`config.mk`:
```
export PLATFORM = asap7
export DESIGN_NAME = ucode_sequencer
export DESIGN_NICKNAME = d
export VERILOG_FILES = /design/src/rtl/ucode_pkg.sv /design/src/rtl/ucode_sequencer.sv
export SDC_FILE = /design/constraint.sdc
export NUM_CORES = 1
export LEC_CHECK = 0
export BUFFER_PORTS_ARGS = -buffer_cell BUFx2_ASAP7_75t_R
export CAP_MARGIN = 20
export CORE_UTILIZATION = 40
export CORNER = BC
export CTS_CLUSTER_SIZE = 16
export DETAILED_ROUTE_END_ITERATION = 8
export PLACE_DENSITY_LB_ADDON = 0.25
export REMOVE_ABC_BUFFERS = 1
export SLEW_MARGIN = 20
export SYNTH_ARGS = -nofsm -noshare
export SYNTH_HDL_FRONTEND = slang
export SYNTH_SLANG_ARGS = --single-unit
```
`constraint.sdc`:
```
# times in ps, capacitances in fF
create_clock -name clk -period 200 [get_ports clk]
set_input_delay 10 -clock clk [delete_from_list [all_inputs] [get_ports clk]]
set_output_delay 10 -clock clk [all_outputs]
set_load 2 [all_outputs]
```
`src/rtl/ucode_pkg.sv`:
```
// Shared types and control-word field positions for the microcode sequencer.
// Stateless: constants and the FSM state encoding only.
package ucode_pkg;

    localparam int UPC_W  = 9;
    localparam int CTRL_W = 69;

    localparam logic [UPC_W-1:0] IRQ_UPC_DEFAULT = 9'h1F0;

    localparam int CTRL_LAST     = 68;
    localparam int CTRL_MEM      = 67;
    localparam int CTRL_CBPFX    = 66;
    localparam int CTRL_CONDEND  = 65;
    localparam int CTRL_HALT     = 64;
    localparam int CTRL_NEXT_MSB = 63;
    localparam int CTRL_NEXT_LSB = 55;

    typedef enum logic [1:0] {
        FETCH = 2'd0,
        EXEC  = 2'd1,
        HALT  = 2'd2
    } state_t;

endpackage

```
`src/rtl/ucode_sequencer.sv`:
```
// Drives the microcode ROM address and qualifies each control word; first exec_en is one cycle after fetch_ack.
// Stalls in place on mem_busy for MEM micro-ops; fetch_req is held until fetch_ack.
module ucode_sequencer
    import ucode_pkg::*;
#(
    parameter logic [UPC_W-1:0] IRQ_UPC = IRQ_UPC_DEFAULT
) (
    input  logic              clk,
    input  logic              rst_n,
    output logic              fetch_req,
    input  logic              fetch_ack,
    input  logic [7:0]        instr_data,
    output logic [UPC_W-1:0]  upc,
    input  logic [CTRL_W-1:0] ctrl,
    input  logic              mem_busy,
    input  logic              cond_true,
    input  logic              ime,
    input  logic              irq_req,
    output logic              exec_en,
    output logic              instr_done,
    output logic              halted
);

    state_t           r_state;
    logic [UPC_W-1:0] r_upc;
    logic             r_cb_pending;
    logic             r_fetch_req;
    logic             r_halted;

    logic w_stall;
    logic w_exec;
    logic w_cond_exit;
    logic w_irq_take;
    logic w_ctrl_unused;

    assign w_stall     = ctrl[CTRL_MEM] & mem_busy;
    assign w_exec      = (r_state == EXEC) & ~w_stall;
    assign w_cond_exit = ctrl[CTRL_CONDEND] & ~cond_true;
    assign w_irq_take  = ime & irq_req;

    // Datapath payload bits are consumed by the datapath, not by the sequencer.
    assign w_ctrl_unused = ^ctrl[CTRL_NEXT_LSB-1:0];

    assign exec_en    = w_exec;
    assign instr_done = w_exec & ~ctrl[CTRL_CBPFX] &
                        (ctrl[CTRL_HALT] | ctrl[CTRL_LAST] | w_cond_exit);
    assign fetch_req  = r_fetch_req;
    assign upc        = r_upc;
    assign halted     = r_halted;

    // A FETCH cycle with fetch_req low is the entry cycle where a pending interrupt
    // may pre-empt the opcode fetch; a retire with no interrupt skips it so the
    // request rises right away.
    always_ff @(posedge clk or negedge rst_n) begin
        if (!rst_n) begin
            r_state      <= FETCH;
            r_upc        <= '0;
            r_cb_pending <= 1'b0;
            r_fetch_req  <= 1'b0;
            r_halted     <= 1'b0;
        end else begin
            unique case (r_state)
                FETCH: begin
                    if (!r_fetch_req) begin
                        if (w_irq_take) begin
                            r_upc   <= IRQ_UPC;
                            r_state <= EXEC;
                        end else begin
                            r_fetch_req <= 1'b1;
                        end
                    end else if (fetch_ack) begin
                        r_upc        <= {r_cb_pending, instr_data};
                        r_cb_pending <= 1'b0;
                        r_fetch_req  <= 1'b0;
                        r_state      <= EXEC;
                    end
                end
                EXEC: begin
                    if (!w_stall) begin
                        if (ctrl[CTRL_CBPFX]) begin
                            r_cb_pending <= 1'b1;
                            r_fetch_req  <= 1'b1;
                            r_state      <= FETCH;
                        end else if (ctrl[CTRL_HALT]) begin
                            r_halted <= 1'b1;
                            r_state  <= HALT;
                        end else if (ctrl[CTRL_LAST] || w_cond_exit) begin
                            r_fetch_req <= ~w_irq_take;
                            r_state     <= FETCH;
                        end else begin
                            r_upc <= ctrl[CTRL_NEXT_MSB:CTRL_NEXT_LSB];
                        end
                    end
                end
                HALT: begin
                    if (irq_req) begin
                        r_halted    <= 1'b0;
                        r_fetch_req <= ~ime;
                        r_state     <= FETCH;
                    end
                end
                default: begin
                    r_state <= FETCH;
                end
            endcase
        end
    end

endmodule

```
==> flow_summary.ini, run 1 <==
[run_status]
outcome = finished clean

[final_layout]
multi_input_area_sq_um = 7.41
finalNetCount = 254
antenna_cells = 0
final_area_sq_um = 19.3
regArea_sq_um = 5.31
layout-drive-gt1-share_pct = 48.8
n_fill_cell = 199
area_growth_pct = 37.1

[setup_path]
path_max_fanout = 10
cp.arrival_ps = 214
crit_path_start_kind = flip-flop
crit_end = upc[4]
cp_data_required_time_ps = 227
reg2reg_depth = 6
worstSetupEndpointType = flip-flop
startpoint = r_state[0]
crit_type = flip-flop to flip-flop
rr_endpoint = upc[4]
rrSetupSlack_ps = 13
reg2reg_from = r_state[0]

[power]
ir_drop_uv = 19800
p_per_area_mw_per_mm2 = 44600
power_uw = 862
power_leakage_uw = 0.00960

[logic_synthesis]
netlist_top_cells_count = 16 x INVx1, 14 x AND3x1, 14 x DFFASRHQNx1
synth_top_area_share_pct = 37.6
synth.ff_latch_count = 14
synth_area_leaders = DFFASRHQNx1 38%, AND3x1 8.7%, OR3x1 6.2%, OA211x2 5.8%, INVx1 5.0%
synth_area_sq_um = 14.1
syn_area_per_cell_sq_um = 0.133
netlist_instances = 106
ys_warn_count = 1
synth_ff_type = DFFASRHQNx1
yosysSeqAreaShare_pct = 37.6
synth_top_area_cell = DFFASRHQNx1
yosysMostFrequentCell = INVx1
synthArstFlopShare_pct = 100
synth_cell_type_count = 28

[sta]
hold_viol_final = 0
max_slew_margin_pct = 83.7
slew_viol_final = 0
setup_tns_ps = 0
hold_slack_ps = 3.02
period_share_pct = 93.4
worst_pin_slew_ps = 52.1
rsz0062_at_grt = false
fmax_ghz = 5.35
fin_crit_ps = 187
finalSetupViolations = 0
finalClockSkew_ps = 1.59

[grt]
grt-busiest-layer = M2
grt_pass1_wl_microns = 521
grt_pass1_vias = 1224
use_m3_pct = 12.3
grt_util_m4_pct = 2.34
grtUsagem2_pct = 14.8
grt_max_degree = 15
gr-total-overflow = 0
track_usage_pct = 6.76

[flow_run]
cap_violations = 0

[cts]
clk_pin_slew_worst_paths_ps = 17
clk_latency_ps = 30
ctsResizeCount = 0
clockBufferDepth = 2
htree_levels = 1
cts_inserted_buffers = 3
cts.sinks = 14
tritoncts = built
cts_root_buffer = BUFx2

[die]
dieWidth_microns = 7.94
ios = 97
initial_core_util_pct = 42.2
dieArea_sq_um = 63.0
die-height_microns = 7.94
core_sq_um = 33.4
rows = 21

[routing]
drc = 0
wl_per_cell_microns = 1.53
vias = 1243
vias_per_cell = 5.92
routed_wl_microns = 322
dr.pass1.iters = 4
first_iter_violations = 30
ant_nets = 0

[place]
io_buffers = 41
gp_congestion = 0.482
hpwl_microns = 262
post_dp_cell_area_sq_um = 18.9

[min_path]
holdCritPathClass = input port to flip-flop
holdPathStages = 3
## metal layers
layer | up-vias | part of all wire [%] | wire length, microns
M7 | - | 0 | 0
M6 | 0 | 0 | 0
M5 | 0 | 6.5 | 21
M4 | 19 | 10 | 33
M3 | 69 | 44 | 142
M2 | 668 | 39 | 125
M1 | 487 | - | -
## worst min-delay path by stage
stage,from,end
after floorplan,rst_n,fetch_req
after global placement,rst_n,upc[7]
after detailed placement,rst_n,upc[7]
after CTS,irq_req,halted
after global routing,irq_req,halted
final,irq_req,halted
## worst max-delay path, cell delays in order (launching register included)
cell         delay, ps
DFFASRHQNx1         40
BUFx3               23
INVx8               11
AND2x4              19
AOI211x1            28
OA211x2             38
AO21x2              18
## kinds of logic (layout without fill, tap and decap cells)
| logic type | Yosys count | count (layout) | share of synthesized area [%] |
|---|---|---|---|
| AND/OR/NAND/NOR | 39 | 39 | 26.0 |
| AO/OA/AOI/OAI | 31 | 31 | 26.6 |
| flip-flops | 14 | 14 | 37.6 |
| other | 1 | 14 | 0.310 |
| buffers and inverters | 21 | 70 | 9.51 |
## metrics by stage
| stage | setup WS (ps) | utilization (%) | std cells |
|---|---|---|---|
| 3_3_place_gp | 19.5 | 56.6 | 204 |
| 4_1_cts | 15.4 | 57.9 | 210 |
| 6_report | 13.2 | 57.9 | 210 |
| 3_5_place_dp | 18.6 | 56.6 | 204 |
| 5_1_grt | 8.33 | 57.9 | 210 |
| 2_1_floorplan | 1.81 | - | 116 |
## where the power goes
group	leakage (uW)	switching, uW	total, uW	internal (uW)
registers	0.00164	29.8	223	193
clock network	0.000130	32.2	52.6	20.4
logic	0.00784	288	586	299
total	0.00960	350	862	512
## final cells by class
type,count,area share (%)
clock buffers,3,1.13
tie cells,14,3.17
flip-flops and latches,14,27.5
inverters,18,4.75
repair buffers,49,18.9
well taps,42,6.33
multi-input cells,70,38.3
## state kept, by name, indices dropped and copies added, names as in the netlist
name / cells
r_state: 2
halted: 1
r_cb_pending: 1
fetch_req: 1
upc: 9
## what timing repair did
action | 4_1_cts | 5_1_grt
hold buffers | 3 | 0
hold endpoints to repair | 15 | 0
setup buffers | 0 | 0
## cells in the final DEF (no fill, tap or decap), types with 2 or more instances in the layout
cell type	Yosys	layout
OR3x2	5	5
NAND2x1	3	3
AND3x1	14	14
AO211x2	2	2
AO21x2	6	6
BUFx2	1	47
AOI211x1	2	2
TIEHIx1	1	14
INVx1	16	16
AOI21x1	4	4
OR3x1	10	10
AO21x1	2	2
BUFx3	1	5
OA211x2	7	7
OA21x2	5	5
AO32x1	2	2
DFFASRHQNx1	14	14
Note: power is estimated with default switching activity, not from simulation.
==> inputs of run 2 (changes only) <==
--- a/config.mk
+++ b/config.mk
@@ -5,9 +5,10 @@
 export SDC_FILE = /design/constraint.sdc
 export NUM_CORES = 1
 export LEC_CHECK = 0
+export ABC_AREA = 1
 export BUFFER_PORTS_ARGS = -buffer_cell BUFx2_ASAP7_75t_R
 export CAP_MARGIN = 20
-export CORE_UTILIZATION = 40
+export CORE_UTILIZATION = 45
 export CORNER = BC
 export CTS_CLUSTER_SIZE = 16
 export DETAILED_ROUTE_END_ITERATION = 8
==> flow_summary.ini, run 2 <==
[power]
clockPowerShare_pct = 7.1
p_comb_share_pct = 73.9
swShare_pct = 53.7
ir_drop_uv = 8180
seq_power_share_pct = 19.1
power_leakage_uw = 0.0135
p_sw_uw = 578
p_per_area_mw_per_mm2 = 42300
power_uw = 1080
p_int_uw = 498

[final_layout]
antenna_cells = 0
area_growth_pct = 26.8
finalNetCount = 302
layout_common_cells = 46 x BUFx2, 27 x OAI21x1, 26 x INVx1
layoutNonFillerInstCount = 265
final_area_sq_um = 25.4
layout-drive-gt1-share_pct = 36.9
largest_reg_flops = 9
mostFrequentLayoutCell = BUFx2
n_fill_cell = 284

[logic_synthesis]
yosysSeqAreaShare_pct = 26.5
ys_warn_count = 1
yosysMostFrequentCell = OAI21x1
synthSimpleGateAreaFrac_pct = 40.3
synth.ff_latch_count = 14
synth_comb_area_leader = simple AND/OR/NAND/NOR gates
netlist_instances = 156
synth_fa_ha_area_share_pct = 0
synth_area_leaders = DFFASRHQNx1 26%, OAI21x1 16%, NAND3x1 11%, NAND2x2 10%, NAND2x1 8.7%
syn_area_per_cell_sq_um = 0.129
synth_top_area_cell = DFFASRHQNx1
synth_compound_area_share_pct = 21.3
synth_area_sq_um = 20.0
synthArstFlopShare_pct = 100
netlist_top_cells_count = 27 x OAI21x1, 26 x INVx1, 20 x NAND2x1
synth_top_area_share_pct = 26.5
synth_cell_type_count = 24
synth_ff_type = DFFASRHQNx1
synth-xor-area-share_pct = 0

[routing]
dr.pass1.iters = 2
vias_per_cell = 5.22
wl_m2_microns = 137
dr_wl_m3_microns = 141
vias = 1384
drc = 0
wl_m4_microns = 30
ant_nets = 0
routed_wl_microns = 327
wl_per_cell_microns = 1.23
first_iter_violations = 9

[die]
rows = 24
dieArea_sq_um = 75.2
initial_core_util_pct = 46.6
core_sq_um = 43.0
dieWidth_microns = 8.67
die-height_microns = 8.67
ios = 97

[grt]
gr-total-overflow = 0
grt_max_degree = 15
grt_pass1_wl_microns = 568
track_usage_pct = 5.81
grt_pass1_vias = 1309

[setup_path]
cp.arrival_ps = 177
cp_data_required_time_ps = 190
crit_type = flip-flop to output pin
worstSetupEndpointType = output pin
reg2reg_from = r_state[1]
path_max_fanout = 8
startpoint = r_state[0]
crit_path_start_kind = flip-flop

[cts]
cts_root_buffer = BUFx2
cts.sinks = 14
tritoncts = built
clockBufferDepth = 2
clk_pin_slew_worst_paths_ps = 18
ctsResizeCount = 0
clk_latency_ps = 31
htree_levels = 1
cts_inserted_buffers = 3

[place]
gp_congestion = 0.493
io_buffers = 41
hpwl_microns = 284
post_dp_cell_area_sq_um = 24.7
place_inst = 257

[sta]
hold_slack_ps = 3.29
fin_crit_ps = 187
rsz0062_at_grt = false
worst_pin_slew_ps = 78.0
hold_viol_final = 0
max_slew_margin_pct = 75.6
period_share_pct = 93.7
finalSetupViolations = 0
slew_viol_final = 0
finalClockSkew_ps = 2.29
fmax_ghz = 5.33

[min_path]
holdCritPathClass = input port to async pin

[run_status]
outcome = finished clean

[flow_run]
cap_violations = 0
[run 2: changes by cell type in the layout (fill, tap and decap cells not counted), sizes merged, moves of 6 or more]
| cell | before | now |
|---|---|---|
| OAI21 | 1 | 27 |
| AND3 | 14 | 3 |
| NOR2 | 1 | 15 |
| OR3 | 15 | 1 |
| AO21 | 8 | 2 |
| NAND2 | 3 | 34 |
| OA211 | 7 | 1 |
| INV | 18 | 31 |
| NAND3 | 1 | 14 |
[run 2: cell type report]
| class | instances | area, sq um | area share, % |
|---|---|---|---|
| Multi-Input combinational cell | 105 | 12.3 | 48.6 |
| Sequential cell | 14 | 5.31 | 20.9 |
| Timing Repair Buffer | 49 | 3.78 | 14.9 |
| Inverter | 31 | 1.57 | 6.20 |
| Tap cell | 48 | 1.40 | 5.51 |
| Tie cell | 14 | 0.612 | 2.41 |
| Clock buffer | 4 | 0.394 | 1.55 |
[run 2: logic make-up (layout without fill, tap and decap cells)]
logic type      after synthesis  count (layout)
other cells                   1              14
buf+inv                      36              84
flops                        14              14
simple gates                 68              68
compound gates               37              37
[run 2: power groups by stage]
stage	clock, uW	combinational [uW]	sequential [uW]
floorplan	0	628	235
global placement	0	790	211
detailed placement	0	792	212
CTS	77.6	795	209
global route	82.9	833	207
finish	75.9	795	205
[run 2: path summary, 6_finish.rpt]
kind	end	slack (ps)	cells after the start
setup / recovery	instr_done	13	6
hold / removal	upc[6]	3	3
setup reg to reg	upc[5]	13	6
hold reg to reg	r_cb_pending	39	1
max in group asynchronous	r_state[1]	185	3
min in group clk	halted	4	3
[run 2: timing repair]
action,4_1_cts,5_1_grt
endpoints found under the hold margin,14,0
hold buffers,2,0
endpoints found under the setup margin,0,1
setup buffers,0,2
[run 2: per-layer routing]
| metal | track usage (%) | share of wire [%] | up-vias |
|---|---|---|---|
| M2 | 13.5 | 42 | 707 |
| M3 | 10.1 | 43 | 67 |
| M7 | 0 | 0 | - |
| M1 | - | - | 595 |
| M6 | 0 | 0 | 0 |
| M5 | 3.17 | 5.5 | 0 |
| M4 | 1.94 | 9.2 | 15 |
[run 2: critical path, stage by stage, from the launching register on]
cell and delay, ps:
DFFASRHQNx1 44, BUFx6f 20, INVx8 7, NAND2x2 17, NOR2x2 13, OA211x2 27
BUFx2 16
[run 2: per-stage QoR]
stage | util (%) | worst slack (ps) | TNS, ps
after global routing | 59.0 | 5.19 | 0
after floorplan | - | -15.5 | -143
after global placement | 57.4 | 13.3 | 0
after detailed placement | 57.4 | 13.8 | 0
final | 59.0 | 12.6 | 0
after CTS | 58.6 | 0.795 | 0
==> inputs of run 3 (changes only) <==
--- a/config.mk
+++ b/config.mk
@@ -8,12 +8,16 @@
 export ABC_AREA = 1
 export BUFFER_PORTS_ARGS = -buffer_cell BUFx2_ASAP7_75t_R
 export CAP_MARGIN = 20
-export CORE_UTILIZATION = 45
+export CELL_PAD_IN_SITES_DETAIL_PLACEMENT = 0
+export CELL_PAD_IN_SITES_GLOBAL_PLACEMENT = 2
+export CORE_UTILIZATION = 25
 export CORNER = BC
 export CTS_CLUSTER_SIZE = 16
 export DETAILED_ROUTE_END_ITERATION = 8
+export MAX_ROUTING_LAYER = M5
 export PLACE_DENSITY_LB_ADDON = 0.25
 export REMOVE_ABC_BUFFERS = 1
+export SKIP_LAST_GASP = 1
 export SLEW_MARGIN = 20
 export SYNTH_ARGS = -nofsm -noshare
 export SYNTH_HDL_FRONTEND = slang
==> flow_summary.ini, run 3 (synthesis results as in run 2) <==
[sta]
fmax_ghz = 5.23
max_slew_margin_pct = 76.5
worst_pin_slew_ps = 75.4
hold_viol_final = 0
finalClockSkew_ps = 1.22
slew_viol_final = 0
finalSetupViolations = 0
fin_crit_ps = 191
hold_slack_ps = 2.91
period_share_pct = 95.7
rsz0062_at_grt = false

[final_layout]
area_growth_pct = 30.5
layoutNonFillerInstCount = 284
layout_common_cells = 47 x BUFx2, 27 x OAI21x1, 26 x INVx1
antenna_cells = 0
n_fill_cell = 439
layout-drive-gt1-share_pct = 37.7
mostFrequentLayoutCell = BUFx2
largest_reg_flops = 9
finalNetCount = 305

[power]
clockPowerShare_pct = 7.2
p_comb_share_pct = 74.3
power_leakage_uw = 0.0137
swShare_pct = 53.8
ir_drop_uv = 6280
p_per_area_mw_per_mm2 = 42200
p_int_uw = 510
p_sw_uw = 593
seq_power_share_pct = 18.5

[place]
place_inst = 275
io_buffers = 41
hpwl_microns = 351
gp_congestion = 0.510

[setup_path]
startpoint = r_state[0]
crit_type = flip-flop to output pin
cp_data_required_time_ps = 190
rrSetupSlack_ps = 12
worstSetupEndpointType = output pin
rr_endpoint = upc[0]
cp.arrival_ps = 181
reg2reg_depth = 8
reg2reg_from = r_state[1]
path_max_fanout = 8
crit_path_start_kind = flip-flop

[die]
rows = 32
core_sq_um = 77.0
ios = 97
die-height_microns = 11.0
initial_core_util_pct = 26.0
dieArea_sq_um = 120
dieWidth_microns = 11.0

[routing]
routed_wl_microns = 418
vias_per_cell = 5.03
drc = 0
wl_per_cell_microns = 1.47
dr.pass1.iters = 2
vias = 1428
first_iter_violations = 9
ant_nets = 0

[cts]
htree_levels = 1
clockBufferDepth = 2
cts.sinks = 14
cts_root_buffer = BUFx2
cts_inserted_buffers = 3
clk_latency_ps = 31
tritoncts = built
clk_pin_slew_worst_paths_ps = 21

[grt]
grt_pass1_vias = 1517
gr-total-overflow = 0
grt_pass1_wl_microns = 697
track_usage_pct = 5.95
grt_max_degree = 15

[flow_run]
cap_violations = 0

[run_status]
outcome = finished clean

[min_path]
holdCritPathClass = input port to async pin
[run 3: cell types whose count changed in the layout (fill, tap and decap cells not counted)]
cell    change
BUFx3       +1
BUFx4f      +1
BUFx2       +1
[run 3: how the worst max path moves through the flow]
| stage | endpoint | cells past startpoint |
|---|---|---|
| floorplan | upc[0] | 7 |
| CTS | r_state[0] | 10 |
| global placement | upc[3] | 5 |
| finish | instr_done | 7 |
| detailed placement | upc[8] | 7 |
| global route | instr_done | 7 |
[run 3: power by group through the flow]
stage               Clock (uW)  Sequential (uW)  Combinational [uW]
floorplan                    0              235                 628
global placement             0              211                 814
detailed placement           0              212                 815
CTS                       81.6              205                 830
global route              83.7              207                 867
finish                    79.8              204                 819
[run 3: area by class of cell]
type	count	area [sq um]	share of cell area, %
Tie cell	14	0.612	2.34
Sequential cell	14	5.31	20.3
Inverter	31	1.57	6.02
Multi-Input combinational cell	105	12.3	47.2
Clock buffer	4	0.394	1.51
Timing Repair Buffer	52	4.05	15.5
Tap cell	64	1.87	7.13
[run 3: critical path, stage by stage, from the launching register on]
cell	delay, ps
DFFASRHQNx1	44
BUFx6f	19
INVx8	7
NAND2x2	11
BUFx6f	16
NOR2x2	7
OA211x2	25
BUFx2	16
[run 3: per-stage QoR]
| stage | power [uW] | utilization, % | setup slack (ps) | instance area, sq um | TNS, ps |
|---|---|---|---|---|---|
| after global routing | 1160 | 34.0 | 2.00 | 26.2 | 0 |
| final | 1100 | 34.0 | 8.63 | 26.2 | 0 |
| after CTS | 1120 | 33.9 | 7.77 | 26.1 | 0 |
| after global placement | 1030 | 32.9 | 14.7 | 25.3 | 0 |
| after detailed placement | 1030 | 32.9 | 14.6 | 25.3 | 0 |
| after floorplan | 863 | - | -15.5 | 19.8 | -143 |
[run 3: repair_timing]
action / 4_1_cts / 5_1_grt
hold buffers: 3 / 0
gates resized for setup: 0 / 1
endpoints found under the setup margin: 1 / 1
endpoints found under the hold margin: 15 / 0
setup buffers: 2 / 0
[run 3: layer usage]
metal / vias to the layer above / routed length (microns) / global-route usage (%)
M2: 761 / 195 / 11.2
M7: - / 0 / -
M6: 0 / 0 / -
M4: 14 / 17 / 0.831
M1: 601 / - / -
M5: 0 / 14 / 1.79
M3: 52 / 191 / 8.49
